===== config.mk =====
export PLATFORM = ihp-sg13g2
export DESIGN_NAME = fft_bfly_scheduler
export DESIGN_NICKNAME = d
export VERILOG_FILES = /design/src/rtl/fft_ctrl_pkg.sv /design/src/rtl/fft_delay_line.sv /design/src/rtl/fft_bfly_scheduler.sv
export SDC_FILE = /design/constraint.sdc
export NUM_CORES = 1
export LEC_CHECK = 0
export ABC_AREA = 1
export BUFFER_PORTS_ARGS = -buffer_cell sg13g2_buf_2
export CAP_MARGIN = 20
export CORE_MARGIN = 20
export CORE_UTILIZATION = 45
export CTS_BUF_LIST = sg13g2_buf_16
export DETAILED_ROUTE_END_ITERATION = 7
export PLACE_DENSITY_LB_ADDON = 0.05
export REMOVE_ABC_BUFFERS = 1
export SLEW_MARGIN = 0
export SYNTH_ARGS = -nofsm -noshare
export SYNTH_HDL_FRONTEND = slang
export SYNTH_SLANG_ARGS = --single-unit

===== constraint.sdc =====
create_clock -name clk -period 0.9 [get_ports clk]
set_clock_uncertainty 0.05 [all_clocks]
set_input_delay 0.18 -clock clk [delete_from_list [all_inputs] [get_ports clk]]
set_output_delay 0.18 -clock clk [all_outputs]
set_load 0.01 [all_outputs]

===== src/rtl/fft_ctrl_pkg.sv =====
// Shared FSM encoding, width helpers and legal parameter ranges for the FFT control blocks.
// Latency: none (declarations only).
// Backpressure: none (declarations only).
package fft_ctrl_pkg;

   typedef enum logic [1:0] {
      ST_IDLE  = 2'd0,
      ST_READ  = 2'd1,
      ST_FLUSH = 2'd2,
      ST_DONE  = 2'd3
   } fft_state_e;

   localparam int LOG2N_MIN  = 2;
   localparam int LOG2N_MAX  = 12;
   localparam int RD_LAT_MIN = 1;
   localparam int RD_LAT_MAX = 4;

   // Smallest r with 2**r >= value.
   function automatic int ceil_log2(input int value);
      int r;
      r = 0;
      for (int i = 0; i < 32; i++) begin
         if ((1 << r) < value) r = r + 1;
      end
      return r;
   endfunction

   // Bit width needed to hold 0..value-1, never less than one bit.
   function automatic int width_of(input int value);
      int w;
      w = ceil_log2(value);
      return (w < 1) ? 1 : w;
   endfunction

endpackage


===== src/rtl/fft_delay_line.sv =====
// Fixed-depth shift register aligning read-side strobes/addresses with write-back.
// Latency: DEPTH cycles from din to dout.
// Backpressure: none; shifts every cycle, async reset clears every stage.
module fft_delay_line #(
   parameter int WIDTH = 1,
   parameter int DEPTH = 1
) (
   input  logic             clk,
   input  logic             rst,
   input  logic [WIDTH-1:0] din,
   output logic [WIDTH-1:0] dout
);

   logic [DEPTH-1:0][WIDTH-1:0] pipe_q;
   logic [DEPTH-1:0][WIDTH-1:0] pipe_d;

   // Shift one stage per cycle, new data entering at index 0.
   always_comb begin
      pipe_d    = pipe_q;
      pipe_d[0] = din;
      for (int i = 1; i < DEPTH; i++) begin
         pipe_d[i] = pipe_q[i-1];
      end
   end

   // Pipeline registers; reset flushes any in-flight write strobes.
   always_ff @(posedge clk or posedge rst) begin
      if (rst) pipe_q <= '0;
      else     pipe_q <= pipe_d;
   end

   assign dout = pipe_q[DEPTH-1];

endmodule


===== src/rtl/fft_bfly_scheduler.sv =====
// In-place radix-2 DIT butterfly sequencer: RAM/ROM read issue, butterfly enable, write-back.
// Latency: start to done = LOG2N*(N/2+RD_LAT)+1 cycles; write-back RD_LAT cycles after each read.
// Backpressure: none; start is ignored unless idle, reads are stalled RD_LAT cycles between stages.
module fft_bfly_scheduler
   import fft_ctrl_pkg::*;
#(
   parameter int LOG2N  = 3,
   parameter int RD_LAT = 1
) (
   input  logic                         clk,
   input  logic                         rst,
   input  logic                         start,
   output logic                         busy,
   output logic                         done,
   output logic                         rd_en,
   output logic [LOG2N-1:0]             rd_addr_a,
   output logic [LOG2N-1:0]             rd_addr_b,
   output logic [LOG2N-2:0]             tw_addr,
   output logic                         bf_en,
   output logic                         wr_en,
   output logic [LOG2N-1:0]             wr_addr_a,
   output logic [LOG2N-1:0]             wr_addr_b,
   output logic [width_of(LOG2N)-1:0]   stage
);

   localparam int KW = LOG2N - 1;
   localparam int TW = LOG2N - 1;
   localparam int SW = width_of(LOG2N);
   localparam int FW = width_of(RD_LAT);
   localparam int DW = 1 + 2 * LOG2N;

   localparam logic [KW-1:0]    K_LAST     = KW'((1 << (LOG2N - 1)) - 1);
   localparam logic [SW-1:0]    STAGE_TOP  = SW'(LOG2N - 1);
   localparam logic [FW-1:0]    FLUSH_LAST = FW'(RD_LAT - 1);
   localparam logic [LOG2N-1:0] ONE        = LOG2N'(1);

   fft_state_e       state_q, state_d;
   logic [KW-1:0]    k_q, k_d;
   logic [SW-1:0]    stage_q, stage_d;
   logic [FW-1:0]    fcnt_q, fcnt_d;
   logic             rd_en_q, rd_en_d;
   logic [LOG2N-1:0] rd_addr_a_q, rd_addr_a_d;
   logic [LOG2N-1:0] rd_addr_b_q, rd_addr_b_d;
   logic [TW-1:0]    tw_q, tw_d;
   logic             busy_q, busy_d;
   logic             done_q, done_d;

   logic [LOG2N-1:0] one_s, mask, kx, pos, grp, addr_a;
   logic [SW-1:0]    tw_shift;
   logic [DW-1:0]    wr_dat;

   // Next state: butterfly counter within a stage, flush counter, stage advance.
   always_comb begin
      state_d = state_q;
      k_d     = k_q;
      stage_d = stage_q;
      fcnt_d  = fcnt_q;
      case (state_q)
         ST_IDLE: begin
            if (start) begin
               state_d = ST_READ;
               k_d     = '0;
               stage_d = '0;
            end
         end
         ST_READ: begin
            if (k_q == K_LAST) begin
               state_d = ST_FLUSH;
               fcnt_d  = '0;
            end else begin
               k_d = k_q + KW'(1);
            end
         end
         ST_FLUSH: begin
            if (fcnt_q == FLUSH_LAST) begin
               k_d = '0;
               if (stage_q == STAGE_TOP) begin
                  state_d = ST_DONE;
               end else begin
                  state_d = ST_READ;
                  stage_d = stage_q + SW'(1);
               end
            end else begin
               fcnt_d = fcnt_q + FW'(1);
            end
         end
         ST_DONE: begin
            state_d = ST_IDLE;
            stage_d = '0;
         end
         default: state_d = ST_IDLE;
      endcase
   end

   // Registered-output decode from the upcoming state: pos/grp split by shift and mask only.
   always_comb begin
      one_s    = ONE << stage_d;
      mask     = one_s - ONE;
      kx       = {1'b0, k_d};
      pos      = kx & mask;
      grp      = kx >> stage_d;
      addr_a   = ((grp << stage_d) << 1) | pos;
      tw_shift = STAGE_TOP - stage_d;

      rd_en_d     = (state_d == ST_READ);
      busy_d      = (state_d == ST_READ) || (state_d == ST_FLUSH);
      done_d      = (state_d == ST_DONE);
      rd_addr_a_d = rd_en_d ? addr_a : '0;
      rd_addr_b_d = rd_en_d ? (addr_a | one_s) : '0;
      tw_d        = rd_en_d ? (TW'(pos) << tw_shift) : '0;
   end

   // Control and read-side registers; reset aborts any transform in progress.
   always_ff @(posedge clk or posedge rst) begin
      if (rst) begin
         state_q     <= ST_IDLE;
         k_q         <= '0;
         stage_q     <= '0;
         fcnt_q      <= '0;
         rd_en_q     <= 1'b0;
         rd_addr_a_q <= '0;
         rd_addr_b_q <= '0;
         tw_q        <= '0;
         busy_q      <= 1'b0;
         done_q      <= 1'b0;
      end else begin
         state_q     <= state_d;
         k_q         <= k_d;
         stage_q     <= stage_d;
         fcnt_q      <= fcnt_d;
         rd_en_q     <= rd_en_d;
         rd_addr_a_q <= rd_addr_a_d;
         rd_addr_b_q <= rd_addr_b_d;
         tw_q        <= tw_d;
         busy_q      <= busy_d;
         done_q      <= done_d;
      end
   end

   // Write-back mirrors each read RD_LAT cycles later, when the butterfly sees its operands.
   fft_delay_line #(
      .WIDTH (DW),
      .DEPTH (RD_LAT)
   ) u_wr_align (
      .clk  (clk),
      .rst  (rst),
      .din  ({rd_en_q, rd_addr_a_q, rd_addr_b_q}),
      .dout (wr_dat)
   );

   assign busy      = busy_q;
   assign done      = done_q;
   assign rd_en     = rd_en_q;
   assign rd_addr_a = rd_addr_a_q;
   assign rd_addr_b = rd_addr_b_q;
   assign tw_addr   = tw_q;
   assign stage     = stage_q;
   assign wr_en     = wr_dat[DW-1];
   assign bf_en     = wr_dat[DW-1];
   assign wr_addr_a = wr_dat[2*LOG2N-1:LOG2N];
   assign wr_addr_b = wr_dat[LOG2N-1:0];

endmodule


### After elaboration in Yosys (flattened, before gate mapping)

Cells that the tools add are included.

* register bits after elaboration: 25
* bits in latches: 0
* bits in writable memories: 0
* bits in read-only memories: 0
* input port bits: 3
* output and inout bits: 21
* logic and storage cells: 55
* memories: 0

* add/sub/neg operators: 5
* multiply operators: 0
* div/mod/pow operators: 0
* $lt $le $gt $ge: 0
* eq/ne operators: 9
* shift operators: 4
* mux-type cells: 19
* bitwise logic cells: 3
* reductions and logical operators: 4

Operators with widths (number)
* 2-bit 2-to-1 mux: 11
* 2-bit == test, second input constant: 6
* 2-bit case mux with 3 select lines: 2
* 2-bit case mux with 4 select lines: 1
* 3-bit 2-to-1 mux: 2
* 3-bit OR: 2
* 2-bit by 1-bit adder with 2-bit output, second input constant: 2
* 2-bit by 1-bit == test with 1-bit output, second input constant: 2
* 2-bit by 3-bit AND with 3-bit output: 1
* 1-bit by 2-bit << shifter with 3-bit output, first input constant: 1
* 3-bit by 2-bit << shifter with 2-bit output: 1
* 2-bit by 2-bit right shift with 3-bit output: 1
* 3-bit by 1-bit subtractor with 3-bit output, second input constant: 1
* 2-bit logical NOT: 1
* 1-bit 2-to-1 mux: 2
* 2-bit inequality test, second input constant: 1
* 1-bit case mux with 2 select lines: 1
* 2-bit AND reduction: 1
* 2-bit nonzero test: 1
* 2-bit by 2-bit << shifter with 2-bit output: 1
* 2-bit subtractor, first input constant: 1
* 1-bit adder, second input constant: 1
* 1-bit logical OR: 1

### Logic depth before layout (Yosys ltp)

Gate-level depths: netlist (run 1).

* depth after elaboration: 10
* gate-level depth with buffers: 9
* mapped depth without buffers: 9

### By module

From an unflattened synthesis (run 1), not the netlist that was laid out.

* cell total of the unflattened synthesis: 82
* area, all modules: 1680.1 um^2

By module, submodules not included
* fft_bfly_scheduler: instances 1, cells each 74, area each 1330.0 um^2, sequential area each 832.8 um^2
* fft_delay_line: instances 1, cells each 8, area each 350.2 um^2, sequential area each 342.9 um^2

### Least setup slack after synthesis (run 1)

Ideal clock, no wire load.

* path kind: flip-flop to flip-flop
* start point: register state_q[0]
* end point: register tw_q[1], in the netlist tw_addr[1]
* setup time: 0.118 ns
* arrival: 0.719 ns
* data required time: 0.732 ns
* path slack: 0.013 ns
* cell stages (with the launch flop): 9
* path buffers: 0
* period minus slack after synthesis: 0.887 ns
* cells stage by stage: dfrbpq_1 -> inv_4 -> nand2_2 -> inv_2 -> nand2_2 -> nand3_1 -> nor2_2 -> nand3_1 -> nand2_1

* longest elaborated chain between the ends: 7
* elaborated cells between the ends (all ways): 17
* those cells by class: add/sub (2); eq/ne (4); shift (2); mux (7); bitwise (1); reduce/logical (1)

RTL lines
* from (decl): line fft_bfly_scheduler.sv:37 `fft_state_e state_q, state_d;`
* from (signal assigned): line fft_bfly_scheduler.sv:127 `state_q <= state_d;`
* 2-bit == test or 2-bit logical NOT (tied branches): line fft_bfly_scheduler.sv:58 `case (state_q)`
* 2-bit case mux with 3 select lines: line fft_bfly_scheduler.sv:58
* 1-bit by 2-bit << shifter with 3-bit output: line fft_bfly_scheduler.sv:97 `one_s = ONE << stage_d;`
* 3-bit by 1-bit subtractor with 3-bit output: line fft_bfly_scheduler.sv:98 `mask = one_s - ONE;`
* 2-bit by 3-bit AND with 3-bit output: line fft_bfly_scheduler.sv:100 `pos = kx & mask;`
* 2-bit by 2-bit << shifter with 2-bit output: line fft_bfly_scheduler.sv:110 `tw_d = rd_en_d ? (TW'(pos) << tw_shift) : '0;`
* 2-bit 2-to-1 mux (*): line fft_bfly_scheduler.sv:110
* named net tw_d[1]: line fft_bfly_scheduler.sv:44 `logic [TW-1:0] tw_q, tw_d;`
* to (signal assigned): line fft_bfly_scheduler.sv:134 `tw_q <= tw_d;`
* to (decl): line fft_bfly_scheduler.sv:44

The timed path passes the listed nets; every way through them passes the cells marked *.
A chain may end at the register's enable or synchronous reset.

### Worst setup path after layout (run 1)

Ends and elaborated chain as after synthesis.

==> qor.yml, run 1 <==
run_status:
  status: "finished with violations"
  violations: "setup timing"
yosys:
  synth_commonest_cells: "dfrbpq_1, nand2_1, inv_1, nand3_1, nand2_2"
  netlist.area_leader.share: 0.675
  synth-seq-area-share: 0.675
  synth_seq_cells: 24
  ys_warn_count: 1
  syn_avg_cell_area_um2: 19.1
  synth-main-ff-cell: "dfrbpq_1"
  postSynthCellCount: 91
  yosysTopAreaCell: "dfrbpq_1"
  yosysMostFrequentCell: "dfrbpq_1"
  synth_area_um2: 1740
  synth_cell_types: 17
  netlist_top_cells_area: "dfrbpq_1, nand2_1, nand3_1, nand2_2, inv_1"
floorplan:
  die_area_um2: 10400
  floorplan.initialDensity: 0.496
  tap_cells: 0
  dieHeight_um: 102
  fp.dieW_um: 102
  io-pin-count: 24
  rows: 15
  core-area_um2: 3510
timing:
  hold_violations: 0
  period_share: 1.06
  rsz0062_at_grt: "yes"
  maxSlewViolCount: 0
  tightest_slew_ns: 0.210
  tns_ns: -0.259
  slew_headroom: 0.916
  fin_ws_ns: -0.0521
  min_period_ns: 0.952
  drv_fanout: 0
  final-setup-viol-count: 8
  fin_hold_ws_ns: 0.151
  max_freq_ghz: 1.05
power:
  pwr-share-seq: 0.469
  pwr-share-comb: 0.299
  power.density_nw_per_um2: 1950
  p_leak_nw: 89.6
  intPower_mw: 3.52
  p_switching_mw: 1.20
  p_sw_frac: 0.255
  clkPwrFrac: 0.231
  vdd_drop_max_v: 0.0126
  power.total_mw: 4.73
route:
  num_vias: 716
  remaining_drc_errors: 0
  via_per_inst: 4.94
  wl_metal4_um: 47
  wl_per_cell_um: 20.3
  wirelength_um: 2950
  drtAntennaViolNets: 0
  drtIter0Drc: 41
  highest_layer: "Metal4"
  dr.pass1.iters: 4
  wl_metal3_um: 1180
  wl_metal2_um: 1720
setup_path:
  timing_worst_setup_path_type: "reg -> reg"
  crit_arrival_ns: 0.91
  cp-end-kind: "flop"
  worstPathRequired_ns: 0.86
  critPathMaxFanout: 4
  start_kind: "flop"
  reg2reg_slack_ns: -0.05
clock_tree:
  cts_root_buffer: "buf_16"
  ctsHoldBuffers: 0
  numCtsBuffers: 5
  insertion_delay_ns: 0.13
  clockBufferDepth: 2
  clkTransAtPathRegs_ns: 0.02
  cts_tree: "done"
  clock-sinks: 24
  h-tree-depth: 2
finish:
  area_growth_syn_to_layout_pct: 39.0
  fill_cells: 155
  diodes: 0
  drive_above_1_share: 0.428
  fin_nets: 150
  regArea_um2: 1180
  final_area_um2: 2420
  stdcell_count: 145
  fin_util: 0.689
  multi_input_area_um2: 503
placed_design:
  place_area_um2: 2070
  dp_hpwl_um: 2170
  dp.cells: 130
  port_buffers: 23
  pre_cts_slack_ns: -0.110
  gp_congestion: 0.497
grt:
  antenna_found_initial: 0
  grt_pass1_wl_um: 4670
  track_usage: 0.0410
  overflow: 0
  grt_pass1_vias: 734
  grt_max_degree: 9
run:
  max_cap_violations: 0
worst_hold_path:
  hp-class: "reg -> reg"
==> per-layer routing <==
metal	up-vias	track usage
Metal2	297	0.109
Metal3	10	0.0612
Metal5	-	0
Metal1	409	-
Metal4	0	0
==> placed cells by master, fill, tap and decap left out <==
master / count
inv_1: 10
nor2_2: 7
nor3_2: 1
buf_2: 27
xor2_1: 1
nand2_2: 12
nand3_1: 10
nand2b_1: 1
inv_2: 2
nor2b_1: 1
nor2_1: 4
dfrbpq_2: 3
buf_1: 22
o21ai_1: 2
dfrbpq_1: 21
a21oi_2: 2
inv_4: 2
buf_16: 5
buf_4: 1
nand2_1: 11
==> power by group through the flow <==
stage	Combinational (mW)	Sequential (mW)	Clock, mW
after floorplan	0.590	2.29	0
after global placement	1.20	2.21	0
after detailed placement	1.21	2.22	0
after CTS	1.32	2.22	1.11
after global routing	1.60	2.26	1.15
final	1.42	2.22	1.09
==> sequential cells by signal, indices dropped and copies added, names as in the netlist <==
name and flops:
u_wr_align.dout 7, rd_addr_a 3, rd_addr_b 3, k_q 2, stage 2, state_q 2, tw_addr 2, busy 1
done 1, rd_en 1
==> critical path, stage by stage (launching register included) <==
cell and delay, ns:
dfrbpq_2 0.22, nor2_2 0.06, buf_1 0.07, a21oi_2 0.06, nand3_1 0.08, buf_4 0.10
nor2_2 0.07, nand3_1 0.08, nand2_1 0.04
==> timing repair <==
| item | CTS | global route |
|---|---|---|
| pin swaps | 10 | 8 |
| setup buffers | 7 | 4 |
| gates resized for setup | 6 | 9 |
| endpoints found under the setup margin | 9 | 9 |
==> final timing paths <==
check | end | from | cells after the start
setup / recovery | tw_addr[1] | state_q[0] | 8
hold / removal | u_wr_align.dout[2] | rd_addr_b[2] | 0
setup reg to reg | tw_addr[1] | state_q[0] | 8
hold reg to reg | u_wr_align.dout[2] | rd_addr_b[2] | 0
max in group asynchronous | tw_addr[1] | rst | 3
min in group asynchronous | state_q[1] | rst | 3
==> layout make-up <==
class / count / area share
clock buffer: 5 / 0.0937
multi-input combinational: 52 / 0.208
inverter: 14 / 0.0375
timing repair buffer: 50 / 0.173
sequential: 24 / 0.488
==> kinds of logic after synthesis <==
group	count (synthesis)	share of synthesized area
AND/OR/NAND/NOR	47	0.239
flip-flops	24	0.675
buffers and inverters	15	0.0542
AO/OA/AOI/OAI	4	0.0240
XOR/XNOR	1	0.00833
Note: power is estimated with default switching activity, not from simulation.
==> run 2: changes to the inputs <==
--- a/config.mk
+++ b/config.mk
@@ -5,11 +5,12 @@
 export SDC_FILE = /design/constraint.sdc
 export NUM_CORES = 1
 export LEC_CHECK = 0
-export ABC_AREA = 1
+export ABC_AREA = 0
 export BUFFER_PORTS_ARGS = -buffer_cell sg13g2_buf_2
 export CAP_MARGIN = 20
-export CORE_MARGIN = 20
-export CORE_UTILIZATION = 45
+export CELL_PAD_IN_SITES_DETAIL_PLACEMENT = 1
+export CELL_PAD_IN_SITES_GLOBAL_PLACEMENT = 2
+export CORE_UTILIZATION = 32
 export CTS_BUF_LIST = sg13g2_buf_16
 export DETAILED_ROUTE_END_ITERATION = 7
 export PLACE_DENSITY_LB_ADDON = 0.05
==> run 2 against run 1 <==
Effect of this change:
- the run still ends with setup timing unresolved
- cell count fell by 7.6%
- flip-flop and latch count did not move
- die area rose by 9.1%
- via count fell by 2.1%
- clock power barely moved
- area after synthesis fell by 5.4%
- sequential power fell by 3%
- worst setup slack got worse by 0.054 ns
- critical path type unchanged
- largest cell class unchanged
==> qor.yml, run 2 <==
yosys:
  synth-seq-area-share: 0.714  # +0.0387
  yosysMostFrequentCell: "dfrbpq_1"
  yosysTopAreaCell: "dfrbpq_1"
  syn_avg_cell_area_um2: 21.7  # +13%
  postSynthCellCount: 76  # -16%
  synth_commonest_cells: "dfrbpq_1, nor2_1, a21oi_1, inv_1"
  netlist.area_leader.share: 0.714  # +0.0387
  synth_area_um2: 1650  # -5.4%
  synth-main-ff-cell: "dfrbpq_1"
  netlist_top_cells_area: "dfrbpq_1, a21oi_1, nor2_1, nand2b_1, nor3_1"
  synth_seq_cells: 24  # unchanged
  ys_warn_count: 1  # unchanged
  synth_cell_types: 21  # +4
grt:
  overflow: 0  # unchanged
  grt_pass1_wl_um: 4920  # +5.2%
  grt_max_degree: 9  # unchanged
  antenna_found_initial: 0  # unchanged
  track_usage: 0.0400  # -0.000962
  grt_pass1_vias: 795  # +8.3%
floorplan:
  tap_cells: 0  # unchanged
  die_area_um2: 11400  # +9.1%
  fp.dieW_um: 107  # +4.4%
  dieHeight_um: 107  # +4.4%
  rows: 18  # +3
  io-pin-count: 24  # unchanged
  core-area_um2: 4830  # +38%
  floorplan.initialDensity: 0.341  # -0.155
timing:
  tns_ns: -0.518  # -0.260 ns
  hold_violations: 0  # unchanged
  maxSlewViolCount: 0  # unchanged
  slew_headroom: 0.928  # +0.0115
  tightest_slew_ns: 0.182  # -0.0288 ns
  min_period_ns: 1.01  # +0.0540 ns
  final-setup-viol-count: 8  # unchanged
  drv_fanout: 0  # unchanged
  period_share: 1.12  # +0.0600
  fin_ws_ns: -0.106  # -0.0540 ns
  fin_hold_ws_ns: 0.151  # +0.000228 ns
  rsz0062_at_grt: "yes"
  max_freq_ghz: 0.994  # -5.4%
setup_path:
  path_cells: "o21ai_1, a21oi_1, buf_1, a221oi_1"
  reg2regPathDepth: 4  # -4
  crit_buf_inv: 1  # -1
  timing_worst_setup_path_type: "reg -> reg"
  reg2reg_slack_ns: -0.11  # -0.05 ns
  start_kind: "flop"
  timing.rr.start: "state_q[1]"
  max_stage_delay_ns: 0.21  # about the same
  cp-end-kind: "flop"
  cpLargestDelayFamily: "compound AO/OA/AOI/OAI gates"
  crit_arrival_ns: 0.95  # +0.04 ns
  timing.rr.end: "rd_addr_b[1]"
  crit_slowest_cell: "dfrbpq_2"
  worstPathRequired_ns: 0.84  # -0.02 ns
  critPathMaxFanout: 7  # +3
finish:
  final_common_cell: "buf_2"
  regArea_um2: 1180  # -0.15%
  fill_cells: 315  # +100%
  diodes: 0  # unchanged
  final_area_um2: 2360  # -2.4%
  area_growth_syn_to_layout_pct: 43.4
  multi_input_area_um2: 454  # -9.7%
  most-common-layout-cells: "buf_2, buf_1, dfrbpq_1"
  fin_nets: 139  # -7.3%
  largest_reg_flops: 7  # unchanged
  fin_util: 0.489  # -0.201
  drive_above_1_share: 0.358  # -0.0694
route:
  wl_per_cell_um: 21.9  # +7.5%
  dr.pass1.iters: 2  # -2
  via_per_inst: 5.23  # +5.9%
  wl_metal2_um: 1750  # +1.3%
  num_vias: 701  # -2.1%
  wirelength_um: 2930  # -0.64%
  remaining_drc_errors: 0  # unchanged
  highest_layer: "Metal4"
  drtIter0Drc: 39  # -4.9%
  wl_metal4_um: 21  # -55%
  drtAntennaViolNets: 0  # unchanged
  wl_metal3_um: 1160  # -1.2%
power:
  vdd_drop_max_v: 0.0195  # +55%
  power.density_nw_per_um2: 1880  # -3.6%
  p_leak_nw: 161  # +79%
clock_tree:
  h-tree-depth: 2  # unchanged
  clockBufferDepth: 2  # unchanged
  insertion_delay_ns: 0.13  # about the same
  cts_root_buffer: "buf_16"
  clkTransAtPathRegs_ns: 0.02  # about the same
  clock-sinks: 24  # unchanged
  numCtsBuffers: 5  # unchanged
  ctsHoldBuffers: 0  # unchanged
  cts_tree: "done"
placed_design:
  gp_congestion: 0.455  # -8.3%
  pre_cts_slack_ns: -0.170  # -0.0608 ns
  port_buffers: 23  # unchanged
  place_area_um2: 2050  # -0.70%
  dp_hpwl_um: 2300  # +6.0%
run_status:
  violations: "setup timing"
  status: "finished with violations"
worst_hold_path:
  min_from: "rd_en"
  hp-class: "reg -> reg"
  hold_depth: 0  # unchanged
  holdPathEnd: "u_wr_align.dout[6]"
run:
  max_cap_violations: 0  # unchanged
-- run 2: cell types whose count changed in the layout (fill, tap and decap cells not counted), sizes merged, moves of 2 or more --
cell / before / now
and2: 0 / 2
buf: 55 / 60
nor2b: 1 / 4
nand3b: 0 / 2
a21oi: 2 / 6
nand3: 10 / 1
nor3: 1 / 4
a21o: 0 / 2
nand2: 23 / 4
or2: 0 / 2
nand2b: 1 / 4
nor2: 11 / 7
inv: 14 / 6
-- run 2: through the flow --
| stage | total power, mW | std cells |
|---|---|---|
| global route | 4.72 | 134 |
| detailed placement | 3.28 | 124 |
| floorplan | 2.66 | 74 |
| CTS | 4.45 | 133 |
| global placement | 3.26 | 124 |
| finish | 4.45 | 134 |
-- run 2: worst max-delay path by stage --
stage,cells past startpoint,endpoint,slack [ns],from
after global routing,5,rd_addr_b[1],-0.18,state_q[0]
final,4,rd_addr_b[1],-0.11,state_q[1]
after global placement,6,rd_addr_b[1],-0.11,start
after detailed placement,5,rd_addr_b[2],-0.17,state_q[1]
after CTS,6,tw_addr[1],-0.11,state_q[0]
after floorplan,5,rd_addr_b[2],-0.02,state_q[1]
-- run 2: layer usage --
| layer | up-vias | GRT usage |
|---|---|---|
| Metal4 | 0 | 0 |
| Metal3 | 2 | 0.0591 |
| Metal5 | - | 0 |
| Metal1 | 389 | - |
| Metal2 | 310 | 0.107 |
-- run 2: area by class of cell --
class,instances,area share
timing repair buffer,55,0.198
clock buffer,5,0.0960
multi-input combinational,44,0.192
sequential,24,0.499
inverter,6,0.0146
-- run 2: timing repair --
item,4_1_cts,5_1_grt
setup endpoints to repair,10,13
pin swaps,8,3
setup buffers,4,1
resized for setup,5,8
gates cloned,0,0
-- run 2: cell families (layout without fill, tap and decap cells) --
family,after synthesis,after routing,share of synthesized area
simple gates,30,30,0.162
mux,1,1,0.0110
buf+inv,8,66,0.0330
compound gates,13,13,0.0804
flops,24,24,0.714
-- run 2: power by group --
part           total (mW)  switching (mW)  internal (mW)
logic                1.19           0.588          0.597
registers            2.16           0.144           2.02
clock network        1.10           0.292          0.808
total                4.45            1.02           3.43
==> run 3: changes to the inputs <==
--- a/config.mk
+++ b/config.mk
@@ -19,3 +19,4 @@
 export SYNTH_ARGS = -nofsm -noshare
 export SYNTH_HDL_FRONTEND = slang
 export SYNTH_SLANG_ARGS = --single-unit
+export TNS_END_PERCENT = 50
==> run 3 against run 2 <==
Effect of this change:
- highest routed layer unchanged
- critical path depth grew 1
- core utilization shrank 0.19 points
- largest power group unchanged
- power shrank 0.43%
- first-iteration DRC count unchanged
- flip-flop and latch count did not move
- clock-buffer cell count did not move
- wire length increased by 0.10%
- the run still ends with setup timing unresolved
- sequential share of layout area grew 0.19 points
- clock power hardly changed
- worst hold slack is the same
- sequential power barely moved
- non-clock buffer count did not move
==> qor.yml, run 3 (same netlist as run 2, synthesis figures left out) <==
run_status:
  status: "finished with violations"
  violations: "setup timing"
grt:
  overflow: 0  # unchanged
  track_usage: 0.0400  # unchanged
  antenna_found_initial: 0  # unchanged
  grt_max_degree: 9  # unchanged
  grt_pass1_wl_um: 4920  # unchanged
  grt_pass1_vias: 795  # unchanged
finish:
  drive_above_1_share: 0.336  # -0.0224
  fin_util: 0.487  # -0.00188
  final_area_um2: 2350  # -0.38%
  diodes: 0  # unchanged
  stdcell_count: 134  # unchanged
  fin_nets: 139  # unchanged
  largest_reg_flops: 7  # unchanged
  most-common-layout-cells: "buf_2, buf_1, dfrbpq_1"
  final_common_cell: "buf_2"
  area_growth_syn_to_layout_pct: 42.8
  fill_cells: 314  # -0.32%
clock_tree:
  clkTransAtPathRegs_ns: 0.02  # about the same
  insertion_delay_ns: 0.13  # about the same
  cts_root_buffer: "buf_16"
  h-tree-depth: 2  # unchanged
  clock-sinks: 24  # unchanged
  numCtsBuffers: 5  # unchanged
  cts_tree: "done"
  clockBufferDepth: 2  # unchanged
power:
  p_sw_frac: 0.229  # -0.00149
  power.density_nw_per_um2: 1880  # about the same
  clkPwrFrac: 0.248  # about the same
  vdd_drop_max_v: 0.0227  # +16%
  intPower_mw: 3.42  # -0.24%
  pwr-share-comb: 0.264  # -0.002
  p_switching_mw: 1.01  # -1.1%
  pwr-share-seq: 0.488  # +0.002
  p_leak_nw: 161  # +0.33%
placed_design:
  gp_congestion: 0.455  # unchanged
  port_buffers: 23  # unchanged
  dp_hpwl_um: 2300  # unchanged
  place_area_um2: 2050  # unchanged
  dp.cells: 124  # unchanged
floorplan:
  rows: 18  # unchanged
  fp.dieW_um: 107  # unchanged
  tap_cells: 0  # unchanged
  core-area_um2: 4830  # unchanged
  dieHeight_um: 107  # unchanged
  floorplan.initialDensity: 0.341  # unchanged
  io-pin-count: 24  # unchanged
  die_area_um2: 11400  # unchanged
run:
  max_cap_violations: 0  # unchanged
route:
  dr.pass1.iters: 2  # unchanged
  wirelength_um: 2930  # +0.10%
  drtIter0Drc: 39  # unchanged
  remaining_drc_errors: 0  # unchanged
  drtAntennaViolNets: 0  # unchanged
  via_per_inst: 5.22  # -0.14%
  wl_per_cell_um: 21.9  # +0.10%
  num_vias: 700  # -0.14%
timing:
  fin_hold_ws_ns: 0.151  # unchanged
  rsz0062_at_grt: "yes"
  tns_ns: -0.550  # -0.0314 ns
  drv_fanout: 0  # unchanged
  max_freq_ghz: 0.978  # -1.6%
  final-setup-viol-count: 8  # unchanged
  hold_violations: 0  # unchanged
  fin_ws_ns: -0.123  # -0.0166 ns
  min_period_ns: 1.02  # +0.0166 ns
  tightest_slew_ns: 0.165  # -0.0163 ns
  maxSlewViolCount: 0  # unchanged
  slew_headroom: 0.934  # +0.00650
  period_share: 1.14  # +0.0184
setup_path:
  worstPathRequired_ns: 0.84  # about the same
  critPathMaxFanout: 7  # unchanged
  timing_worst_setup_path_type: "reg -> reg"
  path_cells: "o21ai_1, a21oi_1, inv_1, nand3b_1, a21oi_1"
  crit_top_cell: "a21oi_1"
  start_kind: "flop"
  crit_slowest_cell: "dfrbpq_2"
  max_stage_delay_ns: 0.21  # about the same
  crit_arrival_ns: 0.97  # +0.02 ns
  cp-end-kind: "flop"
worst_hold_path:
  hp-class: "reg -> reg"
==> run 3: cell types whose count changed in the layout (fill, tap and decap cells not counted) <==
cell,change
a21o_1,+1
a21o_2,-1
a21oi_1,+1
a21oi_2,-1
inv_1,+1
inv_2,-1
==> run 3: timing repair <==
| action | 4_1_cts | 5_1_grt |
|---|---|---|
| hold buffers | 0 | 0 |
| endpoints found under the setup margin | 10 | 13 |
| pin swaps | 5 | 2 |
| gates cloned | 0 | 0 |
| setup buffers | 4 | 1 |
| gates resized for setup | 4 | 6 |
==> run 3: path summary, 6_finish.rpt <==
kind / slack, ns / from / endpoint / cells after the start
setup / recovery: -0.12 / state_q[1] / tw_addr[1] / 5
hold / removal: 0.15 / rd_en / u_wr_align.dout[6] / 0
setup reg to reg: -0.12 / state_q[1] / tw_addr[1] / 5
hold reg to reg: 0.15 / rd_en / u_wr_align.dout[6] / 0
max in group asynchronous: 0.32 / rst / u_wr_align.dout[0] / 4
min in group asynchronous: 0.30 / rst / u_wr_align.dout[5] / 3
==> run 3: power by group through the flow <==
stage / registers (mW) / logic [mW] / clock network (mW)
after CTS: 2.16 / 1.16 / 1.12
after global routing: 2.21 / 1.34 / 1.16
after detailed placement: 2.17 / 1.11 / 0
after floorplan: 2.22 / 0.445 / 0
after global placement: 2.16 / 1.10 / 0
final: 2.16 / 1.17 / 1.10
==> run 3: metrics by stage <==
stage / setup slack (ns) / power, mW
detailed placement: -0.170 / 3.28
floorplan: -0.0165 / 2.66
finish: -0.123 / 4.43
CTS: -0.114 / 4.44
global placement: -0.112 / 3.26
global route: -0.198 / 4.70
==> run 3: layer usage <==
| layer | vias to the layer above | global-route usage | wire [µm] | share of wire |
|---|---|---|---|---|
| Metal5 | - | 0 | 0 | 0 |
| Metal4 | 0 | 0 | 21 | 0.0072 |
| Metal3 | 2 | 0.0591 | 1160 | 0.39 |
| Metal2 | 309 | 0.107 | 1760 | 0.60 |
| Metal1 | 389 | - | - | - |
==> run 3: worst max-delay path, delay by kind of cell, from the launching register on <==
| family | cells | cell delay, ns |
|---|---|---|
| buffers and inverters | 1 | 0.09 |
| AO/OA/AOI/OAI | 3 | 0.45 |
| AND/OR/NAND/NOR | 1 | 0.10 |
| flip-flops | 1 | 0.21 |
==> run 3: area by class of cell <==
class,count,area (µm²),area share
clock buffers,5,227,0.0964
inverters,6,32.7,0.0139
multi-input cells,44,446,0.190
flip-flops and latches,24,1180,0.501
repair buffers,55,468,0.199
